`config.mk`:
```
export PLATFORM = ihp-sg13g2
export DESIGN_NAME = ldl_sfifo_rd_stream
export DESIGN_NICKNAME = d
export VERILOG_FILES = /design/src/rtl/ldl_fifo_pkg.sv /design/src/rtl/ldl_skid_buf2.sv /design/src/rtl/ldl_sfifo_rd_stream.sv
export SDC_FILE = /design/constraint.sdc
export NUM_CORES = 1
export LEC_CHECK = 0
export BUFFER_PORTS_ARGS = -buffer_cell sg13g2_buf_2
export CAP_MARGIN = 10
export CORE_UTILIZATION = 30
export DETAILED_ROUTE_END_ITERATION = 7
export REMOVE_ABC_BUFFERS = 1
export SYNTH_ARGS = -nofsm -noshare
export SYNTH_HDL_FRONTEND = slang
export SYNTH_SLANG_ARGS = --single-unit
```
`constraint.sdc`:
```
create_clock -name clk -period 1.6 [get_ports clk]
set_clock_uncertainty 0.1 [all_clocks]
set_input_delay 0 -clock clk [delete_from_list [all_inputs] [get_ports clk]]
set_output_delay 0 -clock clk [all_outputs]
set_load 0.02 [all_outputs]
```
`src/rtl/ldl_fifo_pkg.sv`:
```
// Shared constants and helpers for the LDL_sfifo family.
// Prefetch buffer depth and level encoding.
package ldl_fifo_pkg;

  localparam int LDL_BUF_DEPTH = 2;
  localparam int LDL_LVL_W     = $clog2(LDL_BUF_DEPTH + 1);

  typedef logic [LDL_LVL_W-1:0] lvl_t;

  localparam lvl_t LVL_ZERO = lvl_t'(0);
  localparam lvl_t LVL_ONE  = lvl_t'(1);
  localparam lvl_t LVL_FULL = lvl_t'(LDL_BUF_DEPTH);

  // Room for one more word once this cycle's pop and in-flight read settle.
  function automatic logic credit_ok(
    input lvl_t lvl,
    input logic infl,
    input logic pop
  );
    int occ;
    occ = int'(lvl) + int'(infl) - int'(pop);
    return occ < LDL_BUF_DEPTH;
  endfunction

endpackage

```
`src/rtl/ldl_skid_buf2.sv`:
```
// Two-entry FIFO-ordered register buffer.
// Entry 0 is always the head; entry 1 holds the second word.
module ldl_skid_buf2
  import ldl_fifo_pkg::*;
#(
  parameter int DWIDTH = 8
) (
  input  logic                 clk,
  input  logic                 rst,
  input  logic                 push_i,
  input  logic                 pop_i,
  input  logic [DWIDTH-1:0]    din_i,
  output logic [DWIDTH-1:0]    head_o,
  output logic [LDL_LVL_W-1:0] level_o
);

  logic [DWIDTH-1:0] e0_q, e0_d;
  logic [DWIDTH-1:0] e1_q, e1_d;
  lvl_t              lvl_q, lvl_d;

  always_comb begin
    e0_d  = e0_q;
    e1_d  = e1_q;
    lvl_d = lvl_q;
    unique case ({push_i, pop_i})
      2'b10: begin
        if (lvl_q == LVL_ZERO) e0_d = din_i;
        else                   e1_d = din_i;
        lvl_d = lvl_q + LVL_ONE;
      end
      2'b01: begin
        if (lvl_q == LVL_FULL) e0_d = e1_q;
        lvl_d = lvl_q - LVL_ONE;
      end
      2'b11: begin
        // Head leaves while a new word joins the tail.
        if (lvl_q == LVL_ONE) begin
          e0_d = din_i;
        end else begin
          e0_d = e1_q;
          e1_d = din_i;
        end
      end
      default: ;
    endcase
  end

  always_ff @(posedge clk or posedge rst) begin
    if (rst) begin
      e0_q  <= '0;
      e1_q  <= '0;
      lvl_q <= LVL_ZERO;
    end else begin
      e0_q  <= e0_d;
      e1_q  <= e1_d;
      lvl_q <= lvl_d;
    end
  end

  assign head_o  = e0_q;
  assign level_o = lvl_q;

endmodule

```
`src/rtl/ldl_sfifo_rd_stream.sv`:
```
// Read-side master for LDL_sfifo: drains the FIFO into a
// valid/ready stream through a 2-entry prefetch buffer.
module ldl_sfifo_rd_stream
  import ldl_fifo_pkg::*;
#(
  parameter int DWIDTH = 8,
  parameter int AHEAD  = 1
) (
  input  logic              clk,
  input  logic              rst,
  input  logic              fifo_empty,
  output logic              fifo_re,
  input  logic [DWIDTH-1:0] fifo_dout,
  output logic              m_valid,
  input  logic              m_ready,
  output logic [DWIDTH-1:0] m_data,
  output logic [1:0]        level
);

  logic pop;
  logic push;
  logic infl;
  lvl_t lvl;

  assign pop = m_valid & m_ready;

  generate
    if (AHEAD != 0) begin : g_ahead
      assign infl = 1'b0;
      assign push = fifo_re;
    end else begin : g_reg
      // Registered FIFO: data lands one clock after the pop.
      logic infl_q;
      always_ff @(posedge clk or posedge rst) begin
        if (rst) infl_q <= 1'b0;
        else     infl_q <= fifo_re;
      end
      assign infl = infl_q;
      assign push = infl_q;
    end
  endgenerate

  // m_ready reaches fifo_re combinationally so a pop frees a slot at once.
  assign fifo_re = ~fifo_empty & credit_ok(lvl, infl, pop);

  ldl_skid_buf2 #(
    .DWIDTH (DWIDTH)
  ) u_buf (
    .clk     (clk),
    .rst     (rst),
    .push_i  (push),
    .pop_i   (pop),
    .din_i   (fifo_dout),
    .head_o  (m_data),
    .level_o (lvl)
  );

  assign m_valid = (lvl != LVL_ZERO);
  assign level   = lvl;

endmodule

```
==> reports/results.txt <==
Run status: finished clean
Wire per inst: 24.8 µm
Tmin final: 1.25 ns
Global-route wire length before repair: 4.36 mm
Wire length on Metal3: 1.33 mm
Sequential share of power: 0.549
Die height: 108 µm
Pre-antenna DRT Iters: 4
Comb pwr share: 0.331
Max Freq: 798 MHz
CTS tree: built
Post-synth top area cell: dfrbpq_1
Vias: 603
FF-to-FF End: u_buf.head_o[6]$_DFFE_PP0P_
CP max-delay cell: dlygate4sd3_1
Dominant cells by area after synthesis: dfrbpq_1, mux2_1, a21oi_1, buf_4, o21ai_1
Worst reg-to-reg setup slack: 0.38 ns
Initial Util: 0.322
Avg Vias per Cell: 5.53
Register area share after synthesis: 0.559
Share of layout cells above drive strength 1: 0.294
Metal4 WL post-DR: 17 µm
Synth Flop Type: dfrbpq_1
Power Dens Cells: 913 nW/µm²
Synth top cells by count: mux2_1, dfrbpq_1, a21oi_1, o21ai_1
Crit share post-route: 0.783
Ports: 24
RD Place Congestion: 0.505
Ys Warns: 1
Metal3 GRT Util: 0.0620
Crit end category: register
Core Footprint: 4900 µm²
WL final: 2.71 mm
Startpoint Class: primary input
Clk Latency, worst-skew pair: 0.18 ns
Initial antenna violation count: 0
Unrepaired setup endpoints after global routing: no
Largest net degree at the start of global routing: 9
Vias in the first global route: 708
Pleak: 0.194 µW
# H-tree levels: 2
Worst-margin pin slew: 0.330 ns
Power share of the clock group: 0.120
Well-Tap Cells: 0
Crit path required time: 1.57 ns
CP cell instances: dlygate4sd3_1 -> buf_2 -> buf_1 -> a21o_1 -> a22oi_1 -> buf_1 -> mux2_1
Metal4 global-route usage: 0
Pins over their fanout limit: 0
I/O Buffers: 23
Critical Path AT: 1.22 ns
Worst path depth: 7
Area Growth Syn to Fin: 27.4%
Worst-case reg-to-reg path depth: 5
Worst min path class: in -> async
Placed inst area: 1760 µm²
Sw frac: 0.249
CP most frequent cell: buf_1
Max cap viols: 0
Synth Area per Inst: 23.2 µm²
DP HPWL: 2.06 mm
Reg-to-Reg Start: u_buf.level_o[1]$_DFFE_PP0P_
CP Max Fanout: 8
Die area: 11600 µm²
Cells after Synth: 68
Seq cells post-synth: 18
Final net count: 121
Crit Path Category: in -> reg
Iter 0 DRT Violations: 31
Cell area after layout: 2010 µm²
Root Driver: buf_4
CTS sink count: 18
Antenna Violating Nets Remaining: 0
CTS Buffer Depth: 2
Final setup fails: 0
Sum of routed wire segments on Metal2: 1.36 mm
Peak supply drop: 2.78 mV
N_diodes: 0
GR Overflow Total: 0
Hold Fails Final Rpt: 0
GRT Util Overall: 0.0357
Rows: 18
Die Wd: 108 µm
Metal2 Use GR: 0.0830
CTS buffer count: 5
Residual DRC: 0
CP bufs+invs: 4
Top-count cell post-synth: mux2_1
Busiest grt layer: Metal2
Max stage delay on crit path: 0.36 ns
NetSw: 457 µW
Top-area cell type share of the netlist area: 0.559
Cell family with most CP delay: buffers and inverters
CTS clk-pin slew, worst paths: 0.04 ns
Setup TNS Final: 0 ns
Slew headroom: 0.868
Cell Area, Synth: 1580 µm²
Int Pwr: 1380 µW
Final max-slew violation count: 0
Cell variety after synth: 19
-- timing repair --
action,in CTS,in global routing
hold endpoints to repair,10,0
endpoints found under the setup margin,0,0
setup buffers,0,0
gates resized for setup,0,0
hold buffers,10,0
-- cell usage in the layout (no fill, tap or decap), types with 2 or more instances in the layout --
cell	instances
mux2_1	24
inv_2	2
nand2_1	2
buf_1	4
dfrbpq_1	18
buf_4	5
a21oi_1	4
o21ai_1	3
buf_2	23
dlygate4sd3_1	10
inv_1	4
-- cell families (layout without fill, tap and decap cells) --
kind of cell | Yosys count | in the layout | synth area share
AO/OA/AOI/OAI | 10 | 10 | 0.0643
buffers and inverters | 7 | 48 | 0.0494
flip-flops | 18 | 18 | 0.559
multiplexers | 24 | 24 | 0.276
AND/OR/NAND/NOR | 9 | 9 | 0.0517
-- per-stage QoR --
stage,hold slack [ns],utilization,setup WS (ns),power [µW],std cells
5_1_grt,0.0188,0.410,0.288,1940,109
6_report,0.0209,0.410,0.348,1830,109
3_3_place_gp,0.102,0.360,0.415,1590,92
3_5_place_dp,0.102,0.360,0.390,1610,92
2_1_floorplan,-0.0415,-,0.371,1410,65
4_1_cts,0.0212,0.410,0.344,1860,109
-- worst register-to-register path, delay by kind of cell (launching register included) --
| family | cells | stage delay [ns] |
|---|---|---|
| and+or+nand+nor | 1 | 0.10 |
| DFF | 1 | 0.26 |
| muxes | 1 | 0.21 |
| buffers and inverters | 1 | 0.23 |
| AOI/OAI and AO/OA | 2 | 0.20 |
-- flip-flops by register name, indices dropped and copies added, names as in the netlist --
register       cells
u_buf.head_o       8
u_buf.e1_q         8
u_buf.level_o      2
-- worst max-delay path by stage --
| stage | startpoint | slack [ns] | end |
|---|---|---|---|
| after floorplan | u_buf.level_o[1]$_DFFE_PP0P_ | 0.37 | u_buf.head_o[0]$_DFFE_PP0P_ |
| after global routing | m_ready | 0.29 | u_buf.e1_q[0]$_DFFE_PP0P_ |
| after CTS | m_ready | 0.34 | u_buf.head_o[6]$_DFFE_PP0P_ |
| after detailed placement | u_buf.level_o[1]$_DFFE_PP0P_ | 0.39 | u_buf.head_o[7]$_DFFE_PP0P_ |
| after global placement | u_buf.level_o[1]$_DFFE_PP0P_ | 0.42 | u_buf.head_o[4]$_DFFE_PP0P_ |
| final | m_ready | 0.35 | u_buf.head_o[6]$_DFFE_PP0P_ |
-- per-layer routing --
metal | vias up | part of all wire
Metal1 | 338 | -
Metal2 | 259 | 0.50
Metal3 | 6 | 0.49
Metal4 | 0 | 0.0063
Metal5 | - | 0
-- power by group through the flow --
| stage | clock network [µW] | logic, µW | registers [µW] |
|---|---|---|---|
| floorplan | 0 | 341 | 1070 |
| global placement | 0 | 581 | 1010 |
| detailed placement | 0 | 590 | 1020 |
| CTS | 226 | 619 | 1010 |
| global route | 247 | 664 | 1030 |
| finish | 220 | 607 | 1010 |
-- layout make-up --
type	instances	area (µm²)
Timing Repair Buffer	37	401
Sequential cell	18	882
Multi-Input combinational cell	43	619
Clock buffer	5	72.6
Fill cell	294	2890
Inverter	4	25.4
Clock inverter	2	10.9
(Power assumes the default switching activity.)
